The PDK used here is IHP SG13G2 with a modified .lib file: the timing, capacitance and power values were changed, while the .lef, .gds and wire RC files are unchanged. All results below are for the modified .lib, and differ from what the original PDK gives.

==> src/rtl/spread_frame_sequencer.sv <==
// spread_frame_sequencer: builds a bit-serial frame from a byte stream and feeds the
// spectrum spreader one bit at a time through its valid/ready bit handshake.
// Frame, MSB first: preamble, sync byte, length byte, payload bytes, optional CRC-8.
// Optional feature macro: SPREAD_CRC_EN appends a CRC-8 (poly 0x07, init 0x00) computed
// over the length byte and the payload.
module spread_frame_sequencer #(
    parameter int unsigned PREAMBLE_BITS    = 16,
    parameter logic [31:0] PREAMBLE_PATTERN = 32'h0000AAAA,
    parameter logic [7:0]  SYNC_WORD        = 8'hD5,
    parameter int unsigned LEN_W            = 8
) (
    input  logic             i_clk,
    input  logic             i_reset_n,
    input  logic             i_start,
    input  logic [LEN_W-1:0] i_len,
    output logic             o_busy,
    input  logic [7:0]       i_byte,
    input  logic             i_byte_valid,
    output logic             o_byte_ready,
    output logic             o_bit,
    output logic             o_bit_valid,
    input  logic             i_bit_ready,
    output logic             o_done,
    output logic             o_err
);

    typedef enum logic [2:0] {
        S_IDLE,
        S_PRE,
        S_SYNC,
        S_LEN,
        S_PAY,
        S_CRC
    } state_t;

    // Preamble field left-aligned so its first bit is always bit 31.
    localparam logic [31:0] PRE_ALIGNED = PREAMBLE_PATTERN << (32 - PREAMBLE_BITS);
    localparam logic [4:0]  PRE_LAST    = 5'(PREAMBLE_BITS - 1);

    state_t           state;
    logic [LEN_W-1:0] len_q;
    logic [LEN_W-1:0] fetched;   // payload bytes accepted from the source
    logic [LEN_W-1:0] sent;      // payload bytes loaded into the shift register
    logic [4:0]       bit_cnt;
    logic [7:0]       hold_reg;
    logic             hold_full;
    logic [7:0]       shift_reg;

    logic             bit_xfer;
    logic             byte_xfer;
    logic             src_avail;
    logic [7:0]       src_byte;
    logic             len_end;
    logic             pay_last_bit;
    logic             pay_final;
    logic             need_byte;
    logic             load_now;

    assign bit_xfer     = o_bit_valid & i_bit_ready;
    assign o_byte_ready = ((state == S_SYNC) || (state == S_LEN) || (state == S_PAY))
                          && !hold_full && (fetched < len_q);
    assign byte_xfer    = i_byte_valid & o_byte_ready;

    // A byte can be loaded from the holding register, or straight from the source
    // when it arrives in the very cycle it is needed (underrun recovery).
    assign src_avail    = hold_full | byte_xfer;
    assign src_byte     = hold_full ? hold_reg : i_byte;

    assign len_end      = (state == S_LEN) && bit_xfer && (bit_cnt == 5'd7);
    assign pay_last_bit = (state == S_PAY) && bit_xfer && (bit_cnt == 5'd7);
    assign pay_final    = pay_last_bit && (sent == len_q);
    assign need_byte    = len_end || (pay_last_bit && !pay_final)
                          || ((state == S_PAY) && !o_bit_valid);
    assign load_now     = need_byte && src_avail;

`ifdef SPREAD_CRC_EN
    logic [7:0] crc;
    logic [7:0] crc_upd;

    // MSB-first CRC-8 step for the bit currently on o_bit.
    assign crc_upd = {crc[6:0], 1'b0} ^ ((crc[7] ^ o_bit) ? 8'h07 : 8'h00);
`endif

    // Holding register and fetch counter: fill on an accepted byte unless it is consumed directly.
    always_ff @(posedge i_clk or negedge i_reset_n) begin
        if (!i_reset_n) begin
            hold_reg  <= '0;
            hold_full <= 1'b0;
            fetched   <= '0;
        end else if (state == S_IDLE) begin
            hold_full <= 1'b0;
            fetched   <= '0;
        end else begin
            if (byte_xfer) begin
                fetched <= fetched + LEN_W'(1);
            end
            if (load_now) begin
                hold_full <= 1'b0;
            end else if (byte_xfer) begin
                hold_reg  <= i_byte;
                hold_full <= 1'b1;
            end
        end
    end

    // Frame FSM with registered bit, valid, busy, done and err outputs.
    // NOTE: sequential state uses non-blocking assignments only, so every register
    // sees the pre-edge value of every other register regardless of statement order;
    // the payload-load block after the case statement relies on last-assignment-wins.
    always_ff @(posedge i_clk or negedge i_reset_n) begin
        if (!i_reset_n) begin
            state       <= S_IDLE;
            len_q       <= '0;
            sent        <= '0;
            bit_cnt     <= '0;
            shift_reg   <= '0;
            o_bit       <= 1'b0;
            o_bit_valid <= 1'b0;
            o_busy      <= 1'b0;
            o_done      <= 1'b0;
            o_err       <= 1'b0;
`ifdef SPREAD_CRC_EN
            crc         <= '0;
`endif
        end else begin
            o_done <= 1'b0;
            o_err  <= 1'b0;

            case (state)
                S_IDLE: begin
                    if (i_start) begin
                        if (i_len != '0) begin
                            state       <= S_PRE;
                            len_q       <= i_len;
                            sent        <= '0;
                            bit_cnt     <= '0;
                            o_bit       <= PRE_ALIGNED[31];
                            o_bit_valid <= 1'b1;
                            o_busy      <= 1'b1;
`ifdef SPREAD_CRC_EN
                            crc         <= '0;
`endif
                        end else begin
                            o_err <= 1'b1;
                        end
                    end
                end

                S_PRE: begin
                    if (bit_xfer) begin
                        if (bit_cnt == PRE_LAST) begin
                            state   <= S_SYNC;
                            bit_cnt <= '0;
                            o_bit   <= SYNC_WORD[7];
                        end else begin
                            bit_cnt <= bit_cnt + 5'd1;
                            o_bit   <= PRE_ALIGNED[5'd30 - bit_cnt];
                        end
                    end
                end

                S_SYNC: begin
                    if (bit_xfer) begin
                        if (bit_cnt == 5'd7) begin
                            state   <= S_LEN;
                            bit_cnt <= '0;
                            o_bit   <= len_q[7];
                        end else begin
                            bit_cnt <= bit_cnt + 5'd1;
                            o_bit   <= SYNC_WORD[3'd6 - bit_cnt[2:0]];
                        end
                    end
                end

                S_LEN: begin
                    if (bit_xfer) begin
                        if (bit_cnt == 5'd7) begin
                            state   <= S_PAY;
                            bit_cnt <= '0;
                        end else begin
                            bit_cnt <= bit_cnt + 5'd1;
                            o_bit   <= len_q[3'd6 - bit_cnt[2:0]];
                        end
                    end
                end

                S_PAY: begin
                    if (bit_xfer) begin
                        if (bit_cnt == 5'd7) begin
                            bit_cnt <= '0;
                            if (pay_final) begin
`ifdef SPREAD_CRC_EN
                                state       <= S_CRC;
                                o_bit       <= crc_upd[7];
`else
                                state       <= S_IDLE;
                                o_bit       <= 1'b0;
                                o_bit_valid <= 1'b0;
                                o_busy      <= 1'b0;
                                o_done      <= 1'b1;
`endif
                            end
                        end else begin
                            bit_cnt   <= bit_cnt + 5'd1;
                            shift_reg <= {shift_reg[6:0], 1'b0};
                            o_bit     <= shift_reg[6];
                        end
                    end
                end

`ifdef SPREAD_CRC_EN
                S_CRC: begin
                    if (bit_xfer) begin
                        if (bit_cnt == 5'd7) begin
                            state       <= S_IDLE;
                            bit_cnt     <= '0;
                            o_bit       <= 1'b0;
                            o_bit_valid <= 1'b0;
                            o_busy      <= 1'b0;
                            o_done      <= 1'b1;
                        end else begin
                            bit_cnt <= bit_cnt + 5'd1;
                            o_bit   <= crc[3'd6 - bit_cnt[2:0]];
                        end
                    end
                end
`endif

                default: begin
                    state <= S_IDLE;
                end
            endcase

            // Payload byte boundary: present the next byte's MSB, or idle on underrun.
            if (load_now) begin
                shift_reg   <= src_byte;
                o_bit       <= src_byte[7];
                o_bit_valid <= 1'b1;
                sent        <= sent + LEN_W'(1);
            end else if (need_byte) begin
                o_bit_valid <= 1'b0;
            end

`ifdef SPREAD_CRC_EN
            if (bit_xfer && ((state == S_LEN) || (state == S_PAY))) begin
                crc <= crc_upd;
            end
`endif
        end
    end

endmodule
==> config.mk <==
export PLATFORM = ihp-sg13g2
export DESIGN_NAME = spread_frame_sequencer
export DESIGN_NICKNAME = d
export VERILOG_FILES = /design/src/rtl/spread_frame_sequencer.sv
export SDC_FILE = /design/constraint.sdc
export NUM_CORES = 1
export LEC_CHECK = 0
export ABC_AREA = 1
export BUFFER_PORTS_ARGS = -buffer_cell sg13g2_buf_2
export CORE_MARGIN = 20
export CORE_UTILIZATION = 57
export CTS_BUF_LIST = sg13g2_buf_2 sg13g2_buf_4 sg13g2_buf_8
export DETAILED_ROUTE_END_ITERATION = 12
export LIB_FILES = /design/modified/sg13g2_stdcell_typ_1p20V_25C.lib
export PLACE_DENSITY = 0.87
export SLEW_MARGIN = 5
export SYNTH_ARGS = -nofsm -noshare
export SYNTH_HDL_FRONTEND = slang
export SYNTH_SLANG_ARGS = --single-unit
==> constraint.sdc <==
create_clock -name i_clk -period 1.95 [get_ports i_clk]
set_clock_uncertainty 0.1 [all_clocks]
set_input_delay 0.0975 -clock i_clk [delete_from_list [all_inputs] [get_ports i_clk]]
set_output_delay 0.0975 -clock i_clk [all_outputs]
set_load 0.02 [all_outputs]
==> ihp-sg13g2_excerpts/config.mk <==
# Some lines of ihp-sg13g2/config.mk
# The design's config.mk overrides what is set with ?=.
export DONT_USE_CELLS += \
sg13g2_lgcp_1 \
sg13g2_sighold \
sg13g2_slgcp_1 \
sg13g2_dfrbp_2
export IO_PLACER_V ?= Metal2
export IO_PLACER_H ?= Metal3
export CORE_MARGIN ?= 17.5
export PLACE_DENSITY ?= 0.65
export MIN_ROUTING_LAYER    ?= Metal2
export MAX_ROUTING_LAYER    ?= Metal5
==> ihp-sg13g2_excerpts/tech.lef <==
# Some lines of ihp-sg13g2/lef/sg13g2_tech.lef
LAYER Metal2
  TYPE ROUTING ;
  DIRECTION VERTICAL ;
  PITCH 0.48 ;
  WIDTH 0.20 ;
END Metal2
LAYER Metal3
  TYPE ROUTING ;
  DIRECTION HORIZONTAL ;
  PITCH 0.42 ;
  WIDTH 0.20 ;
END Metal3
LAYER Metal4
  TYPE ROUTING ;
  DIRECTION VERTICAL ;
  PITCH 0.48 ;
  WIDTH 0.20 ;
END Metal4
LAYER Metal5
  TYPE ROUTING ;
  DIRECTION HORIZONTAL ;
  PITCH 0.42 ;
  WIDTH 0.20 ;
END Metal5
# Some lines of ihp-sg13g2/lef/sg13g2_stdcell.lef
SITE CoreSite
  CLASS CORE ;
  SIZE 0.48 BY 3.78 ;
END CoreSite
==> ihp-sg13g2_excerpts/setRC.tcl <==
# Some lines of ihp-sg13g2/setRC.tcl
# kohm/um and pF/um, for estimates until the routed wires are extracted.
set_layer_rc -layer Metal2 -resistance 2.53519E-03 -capacitance 1.69121E-04
set_layer_rc -layer Metal3 -resistance 1.54329E-03 -capacitance 1.82832E-04
set_layer_rc -layer Metal4 -resistance 6.31424E-04 -capacitance 1.66454E-04
set_layer_rc -layer Metal5 -resistance 6.84051E-04 -capacitance 8.57431E-05
set_wire_rc -signal -resistance 2.07259E-03 -capacitance 1.73072E-04
set_wire_rc -clock -resistance 2.48603E-03 -capacitance 1.44812E-04
==> ihp-sg13g2_excerpts/modified/cells.lib <==
/* modified .lib (not the original values) */
/* An excerpt, not the whole library; the values are the modified ones that the flow read. It holds,
   for a selection of cell families, the type with the most instances after synthesis of the first
   run. Some cells of the worst setup path after layout of the first run are included. Some of that
   path's arcs have their delay table, with only the index points near the path's slews and loads.
   Where several tables fit an arc's edges, the slowest sets its delay; tables that set no delay on
   this path are left out. Further tables are examples, with their first few index points only.
   Other cells, attributes and tables are omitted. */
/* /design/modified/sg13g2_stdcell_typ_1p20V_25C.lib (modified) */
library (sg13g2_stdcell_typ_1p20V_25C) {
  delay_model : table_lookup;
  capacitive_load_unit (1,pf);
  leakage_power_unit : "1pW";
  time_unit : "1ns";
  voltage_unit : "1V";
  input_threshold_pct_fall : 50;
  input_threshold_pct_rise : 50;
  nom_voltage : 1.2;
  output_threshold_pct_fall : 50;
  output_threshold_pct_rise : 50;
  slew_lower_threshold_pct_fall : 20;
  slew_lower_threshold_pct_rise : 20;
  slew_upper_threshold_pct_fall : 80;
  slew_upper_threshold_pct_rise : 80;
  power_lut_template (POWER_7x7ds1) {
    variable_1 : input_transition_time;
    variable_2 : total_output_net_capacitance;
  }
  lu_table_template (TIMING_DELAY_7x7ds1) {
    variable_1 : input_net_transition;
    variable_2 : total_output_net_capacitance;
  }
  power_lut_template (passive_POWER_7x1ds1) {
    variable_1 : input_transition_time;
  }
  cell (sg13g2_a21oi_1) {
    area : 9.072;
    cell_leakage_power : 108.753;
    pin (Y) {
      direction : "output";
      function : "!((A1*A2)+B1)";
      max_capacitance : 0.3;
      timing () {
        related_pin : "B1";
        timing_sense : negative_unate;
        timing_type : combinational;
        when : "(A1 * !A2)";
        cell_fall (TIMING_DELAY_7x7ds1) {
          index_1 ("0.0186, 0.0966, 0.174");
          index_2 ("0.001, 0.0234");
          values ( \
            "0.0235968, 0.0788143", \
            "0.0466914, 0.127754", \
            "0.0589809, 0.16432" \
          );
        }
      }
    }
    pin (A1) {
      direction : "input";
      capacitance : 0.00331531;
    }
    pin (A2) {
      direction : "input";
      capacitance : 0.00335444;
    }
    pin (B1) {
      direction : "input";
      capacitance : 0.00316612;
    }
  }
  cell (sg13g2_and3_1) {
    area : 12.7008;
    cell_leakage_power : 230.259;
    pin (X) {
      direction : "output";
      function : "(A*B*C)";
      max_capacitance : 0.3;
      timing () {
        related_pin : "A";
        timing_sense : positive_unate;
        timing_type : combinational;
        cell_rise (TIMING_DELAY_7x7ds1) {
          index_1 ("0.0186, 0.0966, 0.174");
          index_2 ("0.001, 0.0234");
          values ( \
            "0.0746173, 0.137372", \
            "0.101011, 0.164189", \
            "0.120225, 0.184677" \
          );
        }
      }
    }
    pin (A) {
      direction : "input";
      capacitance : 0.00197786;
    }
    pin (B) {
      direction : "input";
      capacitance : 0.00196124;
    }
    pin (C) {
      direction : "input";
      capacitance : 0.00196753;
    }
  }
  cell (sg13g2_buf_1) {
    area : 7.2576;
    pin (X) {
      direction : "output";
      function : "A";
      max_capacitance : 0.3;
      timing () {
        related_pin : "A";
        timing_sense : positive_unate;
        timing_type : combinational;
        cell_rise (TIMING_DELAY_7x7ds1) {
          index_1 ("0.0186, 0.0966, 0.174");
          index_2 ("0.039, 0.0648");
          values ( \
            "0.13188, 0.19158", \
            "0.160086, 0.219693", \
            "0.177905, 0.237612" \
          );
        }
      }
    }
    pin (A) {
      direction : "input";
      capacitance : 0.00205968;
    }
  }
  cell (sg13g2_buf_8) {
    area : 23.5872;
    cell_leakage_power : 845.082;
    pin (X) {
      direction : "output";
      function : "A";
      max_capacitance : 2.4;
    }
    pin (A) {
      direction : "input";
      capacitance : 0.00779486;
    }
  }
  cell (sg13g2_dfrbpq_1) {
    area : 48.9888;
    cell_leakage_power : 566.673;
    pin (Q) {
      direction : "output";
      function : "IQ";
      max_capacitance : 0.3;
      timing () {
        related_pin : "CLK";
        timing_sense : non_unate;
        timing_type : rising_edge;
        cell_rise (TIMING_DELAY_7x7ds1) {
          index_1 ("0.0186, 0.0966");
          index_2 ("0.001, 0.0234");
          values ( \
            "0.112545, 0.15952", \
            "0.139596, 0.186985" \
          );
        }
      }
    }
    pin (CLK) {
      direction : "input";
      capacitance : 0.00202187;
      internal_power () {
        rise_power (passive_POWER_7x1ds1) {
          index_1 ("0.0186, 0.0966");
          values ( \
            "0.0119305, 0.0115133" \
          );
        }
      }
    }
    pin (D) {
      direction : "input";
      capacitance : 0.00103632;
    }
    pin (RESET_B) {
      direction : "input";
      capacitance : 0.00371326;
    }
    ff (IQ,IQN) {
      clear : "RESET_B'";
      clocked_on : "CLK";
      next_state : "D";
    }
  }
  cell (sg13g2_inv_1) {
    area : 5.4432;
    cell_leakage_power : 61.1131;
    pin (Y) {
      direction : "output";
      function : "!(A)";
      max_capacitance : 0.3;
      timing () {
        related_pin : "A";
        timing_sense : negative_unate;
        timing_type : combinational;
        cell_rise (TIMING_DELAY_7x7ds1) {
          index_1 ("0.0186, 0.0966, 0.174");
          index_2 ("0.001, 0.0234, 0.039");
          values ( \
            "0.0215929, 0.0891417, 0.134544", \
            "0.0418251, 0.133748, 0.180959", \
            "0.0519323, 0.169082, 0.221799" \
          );
        }
      }
      internal_power () {
        related_pin : "A";
        rise_power (POWER_7x7ds1) {
          index_1 ("0.0186, 0.0966, 0.174");
          index_2 ("0.001, 0.0234, 0.039");
          values ( \
            "0.001488, 0.00191348, 0.00190763", \
            "0.00148756, 0.00167663, 0.00175176", \
            "0.00166737, 0.00162205, 0.00166743" \
          );
        }
      }
    }
    pin (A) {
      direction : "input";
      capacitance : 0.00223661;
    }
  }
  cell (sg13g2_mux2_1) {
    area : 18.144;
    cell_leakage_power : 177.364;
    pin (X) {
      direction : "output";
      function : "(!S*A0)+(S*A1)";
      max_capacitance : 0.3;
      timing () {
        related_pin : "A0";
        timing_sense : positive_unate;
        timing_type : combinational;
        cell_rise (TIMING_DELAY_7x7ds1) {
          index_1 ("0.0186, 0.0966, 0.174");
          index_2 ("0.001, 0.0234");
          values ( \
            "0.0707639, 0.134018", \
            "0.102573, 0.166126", \
            "0.12422, 0.188572" \
          );
        }
      }
    }
    pin (A0) {
      direction : "input";
      capacitance : 0.00297519;
    }
    pin (A1) {
      direction : "input";
      capacitance : 0.00308653;
    }
    pin (S) {
      direction : "input";
      capacitance : 0.00540383;
    }
  }
  cell (sg13g2_nand2_1) {
    area : 7.2576;
    cell_leakage_power : 79.6207;
    pin (Y) {
      direction : "output";
      function : "!(A*B)";
      max_capacitance : 0.3;
      timing () {
        related_pin : "A";
        timing_sense : negative_unate;
        timing_type : combinational;
        cell_rise (TIMING_DELAY_7x7ds1) {
          index_1 ("0.0186, 0.0966");
          index_2 ("0.001, 0.0234, 0.039");
          values ( \
            "0.0197647, 0.0755685, 0.113184", \
            "0.0380239, 0.112676, 0.151633" \
          );
        }
      }
    }
    pin (A) {
      direction : "input";
      capacitance : 0.00268391;
    }
    pin (B) {
      direction : "input";
      capacitance : 0.00276965;
    }
  }
  cell (sg13g2_nor2_1) {
    area : 7.2576;
    cell_leakage_power : 126.873;
    pin (Y) {
      direction : "output";
      function : "!(A+B)";
      max_capacitance : 0.3;
      timing () {
        related_pin : "B";
        timing_sense : negative_unate;
        timing_type : combinational;
        cell_rise (TIMING_DELAY_7x7ds1) {
          index_1 ("0.0186, 0.0966, 0.174");
          index_2 ("0.001, 0.0234, 0.039");
          values ( \
            "0.0209118, 0.0990516, 0.152206", \
            "0.0344078, 0.119881, 0.173095", \
            "0.0416978, 0.139505, 0.193478" \
          );
        }
      }
      internal_power () {
        related_pin : "B";
        rise_power (POWER_7x7ds1) {
          index_1 ("0.0186, 0.0966, 0.174");
          index_2 ("0.001, 0.0234");
          values ( \
            "0.00236173, 0.00280347", \
            "0.00227354, 0.00253567", \
            "0.00243646, 0.00251228" \
          );
        }
      }
    }
    pin (A) {
      direction : "input";
      capacitance : 0.00297987;
    }
    pin (B) {
      direction : "input";
      capacitance : 0.00286068;
    }
  }
  cell (sg13g2_nor2b_1) {
    area : 9.072;
    pin (Y) {
      direction : "output";
      function : "!(A+!B_N)";
      max_capacitance : 0.3;
      timing () {
        related_pin : "A";
        timing_sense : negative_unate;
        timing_type : combinational;
        cell_rise (TIMING_DELAY_7x7ds1) {
          index_1 ("0.0186, 0.0966");
          index_2 ("0.001, 0.0234");
          values ( \
            "0.02084, 0.0991719", \
            "0.0343699, 0.119982" \
          );
        }
      }
    }
    pin (A) {
      direction : "input";
      capacitance : 0.00286501;
    }
    pin (B_N) {
      direction : "input";
      capacitance : 0.00222061;
    }
  }
  cell (sg13g2_nor3_2) {
    area : 16.3296;
    pin (Y) {
      direction : "output";
      function : "!(A+B+C)";
      max_capacitance : 0.6;
      timing () {
        related_pin : "C";
        timing_sense : negative_unate;
        timing_type : combinational;
        cell_rise (TIMING_DELAY_7x7ds1) {
          index_1 ("0.0186, 0.0966, 0.174");
          index_2 ("0.001, 0.0468, 0.078");
          values ( \
            "0.0273158, 0.14958, 0.230548", \
            "0.0410212, 0.166875, 0.248266", \
            "0.0494367, 0.184934, 0.266291" \
          );
        }
      }
    }
    pin (A) {
      direction : "input";
      capacitance : 0.0056445;
    }
    pin (B) {
      direction : "input";
      capacitance : 0.00563676;
    }
    pin (C) {
      direction : "input";
      capacitance : 0.00546041;
    }
  }
  cell (sg13g2_o21ai_1) {
    area : 9.072;
    cell_leakage_power : 164.632;
    pin (Y) {
      direction : "output";
      function : "!((A1+A2)*B1)";
      max_capacitance : 0.3;
      timing () {
        related_pin : "A1";
        timing_sense : negative_unate;
        timing_type : combinational;
        cell_rise (TIMING_DELAY_7x7ds1) {
          index_1 ("0.0186, 0.0966");
          index_2 ("0.001, 0.0234, 0.039");
          values ( \
            "0.051468, 0.172193, 0.254858", \
            "0.0734182, 0.197145, 0.280027" \
          );
        }
      }
    }
    pin (A1) {
      direction : "input";
      capacitance : 0.00343898;
    }
    pin (A2) {
      direction : "input";
      capacitance : 0.00340741;
    }
    pin (B1) {
      direction : "input";
      capacitance : 0.00327382;
    }
  }
  cell (sg13g2_or3_1) {
    area : 12.7008;
    cell_leakage_power : 137.773;
    pin (X) {
      direction : "output";
      function : "(A+B+C)";
      max_capacitance : 0.3;
      timing () {
        related_pin : "A";
        timing_sense : positive_unate;
        timing_type : combinational;
        cell_rise (TIMING_DELAY_7x7ds1) {
          index_1 ("0.0186, 0.0966");
          index_2 ("0.001, 0.0234, 0.039");
          values ( \
            "0.0484173, 0.0991478, 0.13193", \
            "0.0790815, 0.130108, 0.16286" \
          );
        }
      }
    }
    pin (A) {
      direction : "input";
      capacitance : 0.00191973;
    }
    pin (B) {
      direction : "input";
      capacitance : 0.00187045;
    }
    pin (C) {
      direction : "input";
      capacitance : 0.00177828;
    }
  }
  cell (sg13g2_xor2_1) {
    area : 14.5152;
    cell_leakage_power : 275.377;
    pin (X) {
      direction : "output";
      function : "(A^B)";
      max_capacitance : 0.3;
      timing () {
        related_pin : "A";
        timing_sense : non_unate;
        timing_type : combinational;
        cell_rise (TIMING_DELAY_7x7ds1) {
          index_1 ("0.0186, 0.0966");
          index_2 ("0.001, 0.0234");
          values ( \
            "0.0587262, 0.190667", \
            "0.0873396, 0.223767" \
          );
        }
      }
    }
    pin (A) {
      direction : "input";
      capacitance : 0.00551546;
    }
    pin (B) {
      direction : "input";
      capacitance : 0.00493019;
    }
  }
}
# results with the modified .lib
### Word-level counts from Yosys, hierarchy flattened

Memory sizes are Yosys's and may differ from the RTL's.
Index checks and enable logic that the tools add are counted.

* muxes and demuxes: 62
* equal/unequal tests: 33
* magnitude comparators: 3
* bitwise operators: 5
* add/sub/neg operators: 5
* reduce and logical (&&, ||, !) cells: 40

Operator list (count)
* $mux W8: 7
* $mux W3: 11
* $mux W5: 6
* $mux W1: 29
* $mux W7: 4
* $ne A3 B3 Y1 const B: 6
* $add A8 B1 Y8 const B: 2
* $ne A2 B2 Y1 const B: 8
* $ne A4 B4 Y1 const B: 4
* $pmux W3 S5: 1
* $pmux W5 S3: 1
* $reduce_bool A2 Y1: 7
* $reduce_and A3 Y1: 4
* $reduce_and A6 Y1: 2
* $reduce_and A11 Y1: 1
* $logic_and A1 B1 Y1: 10
* $ne A2 B1 Y1 const B: 5
* $reduce_and A9 Y1: 1
* $eq A8 B8 Y1: 1
* $lt A8 B8 Y1: 1
* $ne A4 B3 Y1 const B: 2
* $reduce_bool A8 Y1: 1
* $eq A3 B2 Y1 const B: 2
* $lt A5 B6 Y1 const B: 1
* 23 further kinds: 31

* word-level logic and storage cells: 163
* memories kept: 2
* bits of input ports: 21
* output and inout port bits: 6
* ROM bits: 40
* bits in registers: 53

Memories
* (name not given): words 32, width 1, rd ports 1, clocked after Yosys merged registers in 0, wr ports 0, RTL line 157 `o_bit <= PRE_ALIGNED[5'd30 - bit_cnt];`
* (name not given): words 8, width 1, rd ports 1, clocked after Yosys merged registers in 0, wr ports 0, RTL line 170 `o_bit <= SYNC_WORD[3'd6 - bit_cnt[2:0]];`

### Logic depth before layout (Yosys ltp)

Gate-level depths: netlist of the first run.

* depth after elaboration: 11
* depth in mapped cells: 21
* gate-level depth less buffers: 19

### Worst setup path before layout of the first run

Ideal clock, no wire load.

* kind: reg2reg
* start: reg len_q[3]
* end: reg hold_reg[5]
* data arrival time: 845 ps
* period minus slack after synthesis: 1032 ps
* stages on the path, launching flop included: 16
* path slack: 918 ps
* data required time: 1764 ps
* buffers on the path: 2
* library setup time: 86 ps
* cell sequence: dfrbpq_1 > xor2_1 > nor2_1 > nand2_2 > nor2_1 > nor2_1 > nor2_2 > nor2_2 > nor2_2 > inv_2 > nor2b_2 > buf_8 > nor3_2 > buf_8 > nor2_2 > a21oi_2

* cells in the longest elaborated chain, start to end: 9
* elaborated cells between the ends (all ways): 13
* those cells by class: order compare: 1; eq/ne: 1; bitwise: 3; reduce/logical: 8

RTL lines
* start, declared: RTL line 41 `logic [LEN_W-1:0] len_q;`
* start signal, assigned: RTL line 134 `len_q <= i_len;`
* parallel branches: the longest is 8 deep, another holds $lt A8 B8 Y1
* $reduce_and A3 Y1 (no source line) (*)
* end signal, assigned: RTL line 100 `hold_reg <= i_byte;`
* end, declared: RTL line 45 `logic [7:0] hold_reg;`

Mark *: on every way between the ends.
A chain may end at the register's enable or synchronous reset.

### Final worst setup path of the first run

* start: reg len_q[0]
* end: reg sent[2]

* cells in the longest elaborated chain, start to end: 9
* elaborated cells between the ends (all ways): 16
* those cells by class: order compare: 1; eq/ne: 1; mux: 1; bitwise: 2; reduce/logical: 11

RTL lines
* parallel branches: the longest is 6 deep, another holds $lt A8 B8 Y1
* $logic_and A1 B1 Y1 (*): RTL line 74 `assign load_now = need_byte && src_avail;`
* $reduce_bool A2 Y1 (no source line)
* $reduce_and A3 Y1 (no source line)
* end signal, assigned: RTL line 239 `sent <= sent + LEN_W'(1);`
* end, declared: RTL line 43 `logic [LEN_W-1:0] sent;`

Marked as above.

### Use of the excerpt's cells after synthesis of the first run

Cells by type
* nor2_1: count 87, area 631.4 um^2
* inv_1: count 70, area 381.0 um^2
* dfrbpq_1: count 53, area 2596.4 um^2
* a21oi_1: count 33, area 299.4 um^2
* nand2_1: count 26, area 188.7 um^2
* nor3_2: count 11, area 179.6 um^2
* nor2b_1: count 11, area 99.8 um^2
* o21ai_1: count 11, area 99.8 um^2
* xor2_1: count 8, area 116.1 um^2
* mux2_1: count 7, area 127.0 um^2
* buf_8: count 4, area 94.3 um^2
* buf_1: count 4, area 29.0 um^2
* and3_1: count 1, area 12.7 um^2
* or3_1: count 1, area 12.7 um^2
* other types (19): count 93, area 1003.1 um^2
* all cells: count 420, area 5871.1 um^2

### Worst setup path after layout of the first run, arc by arc

Extracted parasitics: loads include the wires, and delays are computed at the effective capacitance, not at the whole load.

* kind: reg2reg
* launch clock arrival: 0.1800 ns

Arc by arc
* dfrbpq_1: arc CLK to Q, transitions rise to rise, wire delay to the input 0.0000 ns, slew at the input 0.0382 ns, load 0.0156 pF, cell delay 0.1500 ns, output arrival 0.3300 ns
* inv_1: arc A to Y, transitions rise to fall, wire delay to the input 0.0001 ns, slew at the input 0.0516 ns, load 0.0129 pF, cell delay 0.0648 ns, output arrival 0.3948 ns
* nor2_1: arc B to Y, transitions fall to rise, wire delay to the input 0.0001 ns, slew at the input 0.0534 ns, load 0.0060 pF, cell delay 0.0450 ns, output arrival 0.4400 ns
* nor2_1: arc A to Y, transitions rise to fall, wire delay to the input 0.0000 ns, slew at the input 0.0417 ns, load 0.0059 pF, cell delay 0.0268 ns, output arrival 0.4668 ns
* nor2b_2: arc A to Y, transitions fall to rise, wire delay to the input 0.0000 ns, slew at the input 0.0190 ns, load 0.0036 pF, cell delay 0.0227 ns, output arrival 0.4895 ns
* nor2b_1: arc A to Y, transitions rise to fall, wire delay to the input 0.0000 ns, slew at the input 0.0198 ns, load 0.0073 pF, cell delay 0.0217 ns, output arrival 0.5112 ns
* nor2b_2: arc A to Y, transitions fall to rise, wire delay to the input 0.0001 ns, slew at the input 0.0208 ns, load 0.0083 pF, cell delay 0.0312 ns, output arrival 0.5425 ns
* nor2b_2: arc A to Y, transitions rise to fall, wire delay to the input 0.0001 ns, slew at the input 0.0302 ns, load 0.0079 pF, cell delay 0.0189 ns, output arrival 0.5615 ns
* nor2b_2: arc A to Y, transitions fall to rise, wire delay to the input 0.0001 ns, slew at the input 0.0177 ns, load 0.0063 pF, cell delay 0.0273 ns, output arrival 0.5889 ns
* nor2b_2: arc A to Y, transitions rise to fall, wire delay to the input 0.0000 ns, slew at the input 0.0260 ns, load 0.0047 pF, cell delay 0.0157 ns, output arrival 0.6046 ns
* nor2b_1: arc A to Y, transitions fall to rise, wire delay to the input 0.0000 ns, slew at the input 0.0154 ns, load 0.0088 pF, cell delay 0.0473 ns, output arrival 0.6520 ns
* nor2b_2: arc A to Y, transitions rise to fall, wire delay to the input 0.0001 ns, slew at the input 0.0518 ns, load 0.0113 pF, cell delay 0.0256 ns, output arrival 0.6777 ns
* nor3_2: arc C to Y, transitions fall to rise, wire delay to the input 0.0001 ns, slew at the input 0.0208 ns, load 0.0363 pF, cell delay 0.1219 ns, output arrival 0.7996 ns
* nor2b_2: arc A to Y, transitions rise to fall, wire delay to the input 0.0003 ns, slew at the input 0.1498 ns, load 0.0099 pF, cell delay 0.0387 ns, output arrival 0.8386 ns
* nor2b_2: arc A to Y, transitions fall to rise, wire delay to the input 0.0001 ns, slew at the input 0.0262 ns, load 0.0115 pF, cell delay 0.0379 ns, output arrival 0.8766 ns
* buf_1: arc A to X, transitions rise to rise, wire delay to the input 0.0001 ns, slew at the input 0.0375 ns, load 0.0459 pF, cell delay 0.1542 ns, output arrival 1.0309 ns
* inv_4: arc A to Y, transitions rise to fall, wire delay to the input 0.0009 ns, slew at the input 0.1592 ns, load 0.0306 pF, cell delay 0.0759 ns, output arrival 1.1077 ns
* buf_1: arc A to X, transitions fall to fall, wire delay to the input 0.0002 ns, slew at the input 0.0546 ns, load 0.0473 pF, cell delay 0.1464 ns, output arrival 1.2543 ns
* nor3_1: arc C to Y, transitions fall to rise, wire delay to the input 0.0005 ns, slew at the input 0.1251 ns, load 0.0043 pF, cell delay 0.0693 ns, output arrival 1.3241 ns
* a21oi_1: arc B1 to Y, transitions rise to fall, wire delay to the input 0.0000 ns, slew at the input 0.0628 ns, load 0.0080 pF, cell delay 0.0586 ns, output arrival 1.3827 ns
* inv_1: arc A to Y, transitions fall to rise, wire delay to the input 0.0001 ns, slew at the input 0.0767 ns, load 0.0037 pF, cell delay 0.0469 ns, output arrival 1.4298 ns

* data arrival time: 1.4298 ns
* data required time: 1.9445 ns
* path slack: 0.5147 ns

# results with the modified .lib
==> reports/results.ini, run 1 <==
[logic_synthesis]
syn_nets=441
synthDistinctLibCells=33
ys_ff_latch=53
syn_avg_cell_area_sq_um=14.0
ys_warn_count=1
synth_area_sq_um=5870
ys_seq_area_share_pct=44.2
synth_cells=420

[setup_path]
crit_type=flip-flop to flip-flop
cpMostUsedCell=nor2b_2
slowest_stage=dfrbpq_1
cp_max_fo=8
r2r_cells=20
crit_path_end_kind=flip-flop
critPathLaunchType=flip-flop
worst_ep_required_time_ns=1.94
slowest_delay_ns=0.15
arrival_ns=1.43
crit_path_cell_trace=inv_1 > nor2_1 > nor2_1 > nor2b_2 > nor2b_1 > nor2b_2 > nor2b_2 > nor2b_2 > nor2b_2 > nor2b_1 > nor2b_2 > nor3_2 > nor2b_2 > nor2b_2 > buf_1 > inv_4 > buf_1 > nor3_1 > a21oi_1 > inv_1

[floorplan]
core_area_sq_um=9950
nWellTaps=0
die_width_microns=141
start_util_pct=59.0
die_y_microns=141
dieArea_sq_um=20000
rows=26
io_pins=27

[power_and_ir_drop]
max-vdd-ir-drop_mv=7.54
intPower_mw=3.11
cellPowerDensity_nw_per_um2=675
leakage_nw=342
pwr-share-comb_pct=37.5
switchingPower_mw=1.30
p_sw_share_pct=29.5
p_seq_share_pct=52.7
power_frac_clock_pct=9.8

[finish]
multi_input_area_sq_um=2690
diodes=0
area_growth_pct=11.1
final.fill_count=500
seqCellArea_sq_um=2600
fin_nets=504
drive_above_1_share_pct=18.0
layout_commonest_cell=nor2_1
mostFrequentLayoutCells=87 x nor2_1, 73 x inv_1, 53 x dfrbpq_1, 33 x a21oi_1

[clocking]
root_buffer=buf_4
clkTransAtPathRegs_ns=0.04
cts_tree=built
hold_buffers=16
htree_levels=3
cts.sinks=53
cts_buffers=9
insertion_delay_ns=0.18
clockBufferDepth=2
cts_resized=0
cts_setup_buffers=0

[timing]
hold_viol_final=0
period_needed_ns=1.44
fanout_violations=0
worst_slew_pin_slew_ns=0.263
finalCritPeriodShare_pct=73.6
worst_slew_margin_rel_pct=89.5
setup_tns_ns=0
drv_slew=0
setup_slack_ns=0.515
rsz0062_at_grt=false
max_freq_mhz=697
finalSetupViolations=0

[placement]
port_buffers=26
gp_congestion=0.495
dp_slack_ns=0.542
dpl.hpwl_microns=7960

[route]
wl_metal3_microns=4280
wl_microns=10300
final_antenna_net_count=0
wl_metal2_microns=5380
drcViolationCount=0
via_count=2843
wl_per_cell_microns=21.2
metal4_length_microns=594
dr.first_iter.drc_count=230
drtPass1Iterations=4
viasPerCell=5.87

[grt]
antenna_found_initial=0
grt_pass1_vias=2740
track_usage_pct=7.23
grt_pass1_wl_microns=16400
grt_overflow_total=0
grt_max_degree=9

[min_path]
min_delay_path_depth=3
worst_hold_path_type=input pin to flip-flop

[run_status]
status=complete, no violations

[job]
maxCapViolCount=0

-- power by group through the flow --
stage	clock network [mW]	logic (mW)	registers (mW)
floorplan	0	1.32	2.29
global placement	0	1.56	2.33
detailed placement	0	1.60	2.34
CTS	0.443	1.64	2.32
global route	0.476	1.81	2.35
finish	0.434	1.65	2.32
-- metrics by stage --
stage,hold WS (ns),instances,cell area [sq um],utilization (%),total power [mW]
after floorplan,0.0620,420,5870,-,3.61
after global placement,0.0934,455,6100,61.3,3.89
after detailed placement,0.0952,455,6100,61.3,3.95
after CTS,0.000748,483,6510,65.4,4.41
after global routing,0.0165,484,6520,65.5,4.63
final,0.00958,484,6520,65.5,4.41
-- worst max-delay path, delay by kind of cell (launching register included) --
kind	cells	cell delay (ns)
flops	1	0.15
compound gates	1	0.06
buf+inv	5	0.49
simple gates	14	0.57
-- layout make-up --
cell class,instances,area share (%)
Timing Repair Buffer,61,9.87
Multi-Input combinational cell,279,41.2
Sequential cell,53,39.8
Inverter,79,6.90
Clock buffer,9,2.00
Clock inverter,3,0.250
-- cell families after synthesis --
kind of cell	Yosys count	share of synthesized area (%)
multiplexers	7	2.16
buffers and inverters	88	10.0
flip-flops	53	44.2
AO/OA/AOI/OAI	62	10.7
XOR/XNOR	11	2.72
AND/OR/NAND/NOR	199	30.2
-- path summary, 6_finish.rpt --
kind	start	end	slack, ns
worst max-delay path	len_q[0]	sent[2]	0.51
worst min-delay path	i_byte[5]	hold_reg[5]	0.01
worst max register to register	len_q[0]	sent[2]	0.51
worst min register to register	o_bit	o_bit	0.10
max in group asynchronous	i_reset_n	shift_reg[0]	0.99
min in group asynchronous	i_reset_n	fetched[5]	0.28
-- Yosys cell counts --
cell      instances  area, sq um
a21o_1            1         12.7
and3_1            1         12.7
buf_8             4         94.3
nand2_1          26          189
nand3b_1          2         25.4
o21ai_1          11         99.8
nor2_2           10          109
nor3_1           19          172
nand2_2           4         43.5
nand3_1           6         54.4
nor4_1            7         76.2
a22oi_1           8         86.8
inv_4             1         10.9
nand4_1           1         10.9
nor3_2           11          180
xnor2_1           3         43.5
or2_1             1         9.07
inv_2             8         58.1
xor2_1            8          116
buf_4             1         14.5
nor2_1           87          631
nor2b_2          10          127
buf_1             4         29.0
a21oi_1          33          299
or3_1             1         12.7
nor2b_1          11         99.8
mux2_1            7          127
a221oi_1          1         14.5
nand2b_1          1         9.07
and2_1            1         9.07
dfrbpq_1         53         2600
a21oi_2           8          116
inv_1            70          381
-- per-layer routing --
layer | track usage, % | vias to the layer above | share of wire (%)
Metal4 | 0 | 2 | 5.8
Metal3 | 10.3 | 85 | 42
Metal2 | 19.8 | 1266 | 52
Metal5 | 0 | - | 0.17
Metal1 | - | 1490 | -
No activity file was read; power rests on OpenSTA's default activity.
==> run 2: changes to the inputs <==
--- a/config.mk
+++ b/config.mk
@@ -8,11 +8,11 @@
 export ABC_AREA = 1
 export BUFFER_PORTS_ARGS = -buffer_cell sg13g2_buf_2
 export CORE_MARGIN = 20
-export CORE_UTILIZATION = 57
+export CORE_UTILIZATION = 56
 export CTS_BUF_LIST = sg13g2_buf_2 sg13g2_buf_4 sg13g2_buf_8
 export DETAILED_ROUTE_END_ITERATION = 12
 export LIB_FILES = /design/modified/sg13g2_stdcell_typ_1p20V_25C.lib
-export PLACE_DENSITY = 0.87
+export PLACE_DENSITY = 0.89
 export SLEW_MARGIN = 5
 export SYNTH_ARGS = -nofsm -noshare
 export SYNTH_HDL_FRONTEND = slang
==> constraint.sdc (replaced) <==
create_clock -name i_clk -period 1.2 [get_ports i_clk]
set_clock_uncertainty 0.1 [all_clocks]
set_input_delay 0.06 -clock i_clk [delete_from_list [all_inputs] [get_ports i_clk]]
set_output_delay 0.06 -clock i_clk [all_outputs]
set_load 0.02 [all_outputs]
# results with the modified .lib
==> reports/results.ini, run 2 (same netlist as run 1, synthesis figures left out) <==
[finish]
final.fill_count=449  ; -10%
seqCellArea_sq_um=2620  ; +0.98%
diodes=0  ; unchanged
drive_above_1_share_pct=23.0  ; +5.0 points
utilization_pct=70.1  ; +4.5 points
multi_input_area_sq_um=2710  ; +0.81%
final_area_sq_um=7010  ; +7.4%
area_growth_pct=19.3
fin_nets=547  ; +8.5%
mostFrequentLayoutCells=86 x nor2_1, 70 x inv_1, 46 x buf_1, 39 x dfrbpq_1, 34 x buf_2
layout_commonest_cell=nor2_1

[route]
final_antenna_net_count=0  ; unchanged
wl_microns=11600  ; +13%
dr.first_iter.drc_count=296  ; +29%
viasPerCell=6.04  ; +2.8%
via_count=3182  ; +12%
drtPass1Iterations=5  ; +1
wl_per_cell_microns=22.1  ; +4.1%
drcViolationCount=0  ; unchanged

[job]
maxCapViolCount=0  ; unchanged

[grt]
grt_max_degree=9  ; unchanged
grt_pass1_vias=2899  ; +5.8%
grt_overflow_total=0  ; unchanged
track_usage_pct=7.59  ; +0.37 points
antenna_found_initial=0  ; unchanged
grt_pass1_wl_microns=17500  ; +6.2%

[timing]
worst_slew_margin_rel_pct=89.0  ; -0.52 points
setup_tns_ns=0  ; unchanged
finalCritPeriodShare_pct=98.8  ; +25 points
period_needed_ns=1.19  ; -0.250 ns
fanout_violations=0  ; unchanged
rsz0062_at_grt=true
max_freq_mhz=844  ; +21%
finalSetupViolations=0  ; unchanged
hold_viol_final=0  ; unchanged
drv_slew=0  ; unchanged
worst_slew_pin_slew_ns=0.276  ; +0.0130 ns

[placement]
dpl.hpwl_microns=8400  ; +5.6%
port_buffers=26  ; unchanged
gp_congestion=0.494  ; -0.18%
dpl-instance-area_sq_um=6210  ; +1.9%

[clocking]
root_buffer=buf_4
insertion_delay_ns=0.19  ; about the same
clockBufferDepth=2  ; unchanged
clkTransAtPathRegs_ns=0.04  ; about the same
cts_tree=built
cts_buffers=9  ; unchanged
htree_levels=3  ; unchanged
cts.sinks=53  ; unchanged

[setup_path]
cp_max_fo=6  ; -2
worst_ep_required_time_ns=1.19  ; -0.75 ns
critPathLaunchType=flip-flop
slowest_stage=dfrbpq_1
crit_type=flip-flop to flip-flop
crit_path_end_kind=flip-flop
rr_startpoint=sent[1]
arrival_ns=1.18  ; -0.25 ns
critical-path-top-delay-family=simple AND/OR/NAND/NOR gates
path_buf_inv=3  ; -2
slowest_delay_ns=0.16  ; about the same
cp-startpoint=sent[1]
crit_path_cell_trace=xor2_1 > nor2_1 > nand2_2 > nor2_1 > nor2_1 > nor2_2 > nor2_2 > nor2_2 > inv_2 > nor2b_2 > buf_1 > nor3_2 > buf_8 > nor2_1 > a21oi_2
cpMostUsedCell=nor2_1

[min_path]
hp-start=i_bit_ready
worst_hold_path_type=input pin to flip-flop

[floorplan]
die_y_microns=142  ; +0.64%
dieArea_sq_um=20300  ; +1.3%
io_pins=27  ; unchanged
core_area_sq_um=10000  ; +0.47%
start_util_pct=58.7  ; -0.28 points
rows=26  ; unchanged
nWellTaps=0  ; unchanged
die_width_microns=142  ; +0.64%

[power_and_ir_drop]
switchingPower_mw=2.26  ; +74%
pwr-share-comb_pct=41.9  ; +4.4 points
finalPower_mw=7.72  ; +75%
max-vdd-ir-drop_mv=16.2  ; +110%
intPower_mw=5.45  ; +76%
p_sw_share_pct=29.3  ; -0.17 points
leakage_nw=320  ; -6.5%
p_seq_share_pct=49.1  ; -3.6 points
power_frac_clock_pct=9.0  ; -0.8 points
cellPowerDensity_nw_per_um2=1100  ; +63%

[run_status]
status=complete, no violations

[run 2: path summary, 6_finish.rpt]
| path | end | slack [ns] | depth (start not counted) |
|---|---|---|---|
| worst min-delay path | o_done | 0.02 | 5 |
| worst max-delay path | hold_reg[1] | 0.01 | 15 |
| worst min register to register | o_bit | 0.10 | 2 |
| max in group asynchronous | hold_reg[1] | 0.44 | 4 |
| worst max register to register | hold_reg[1] | 0.01 | 15 |
| min in group asynchronous | len_q[5] | 0.24 | 2 |
[run 2: area by class of cell]
| class | instances | share of cell area (%) |
|---|---|---|
| flip-flops and latches | 53 | 37.4 |
| clock buffers | 9 | 1.86 |
| multi-input cells | 279 | 38.7 |
| clock inverters | 3 | 0.233 |
| repair buffers | 104 | 15.2 |
| inverters | 79 | 6.65 |
[run 2: power groups by stage]
stage	combinational (mW)	sequential (mW)	clock, mW
floorplan	2.15	3.71	0
CTS	2.82	3.76	0.700
detailed placement	2.76	3.78	0
finish	3.23	3.79	0.694
global route	3.51	3.84	0.753
global placement	2.68	3.75	0
[run 2: worst min-delay path, delay by kind of cell]
kind                   cells  cell delay, ns
AND/OR/NAND/NOR            4            0.17
buffers and inverters      1            0.05
[run 2: stage by stage]
stage,hold slack [ns],setup WS (ns),std cells
after floorplan,0.0245,0.168,420
after global placement,0.0864,0.0938,470
after detailed placement,0.0921,0.00618,470
after CTS,0.0215,0.00640,503
after global routing,0.00679,-0.0662,527
final,0.0163,0.0149,527
[run 2: timing repair]
action / CTS / global route
hold endpoints to repair: 23 / 0
setup buffers: 1 / 24
hold buffers: 20 / 0
endpoints found under the setup margin: 1 / 37
resized for setup: 0 / 40
pin swaps: 0 / 10
[run 2: layer usage]
| layer | vias up | track usage, % | wire length [microns] |
|---|---|---|---|
| Metal1 | 1589 | - | - |
| Metal2 | 1429 | 21.0 | 6170 |
| Metal3 | 164 | 10.6 | 4540 |
| Metal4 | 0 | 0.117 | 941 |
| Metal5 | - | 0 | 0 |
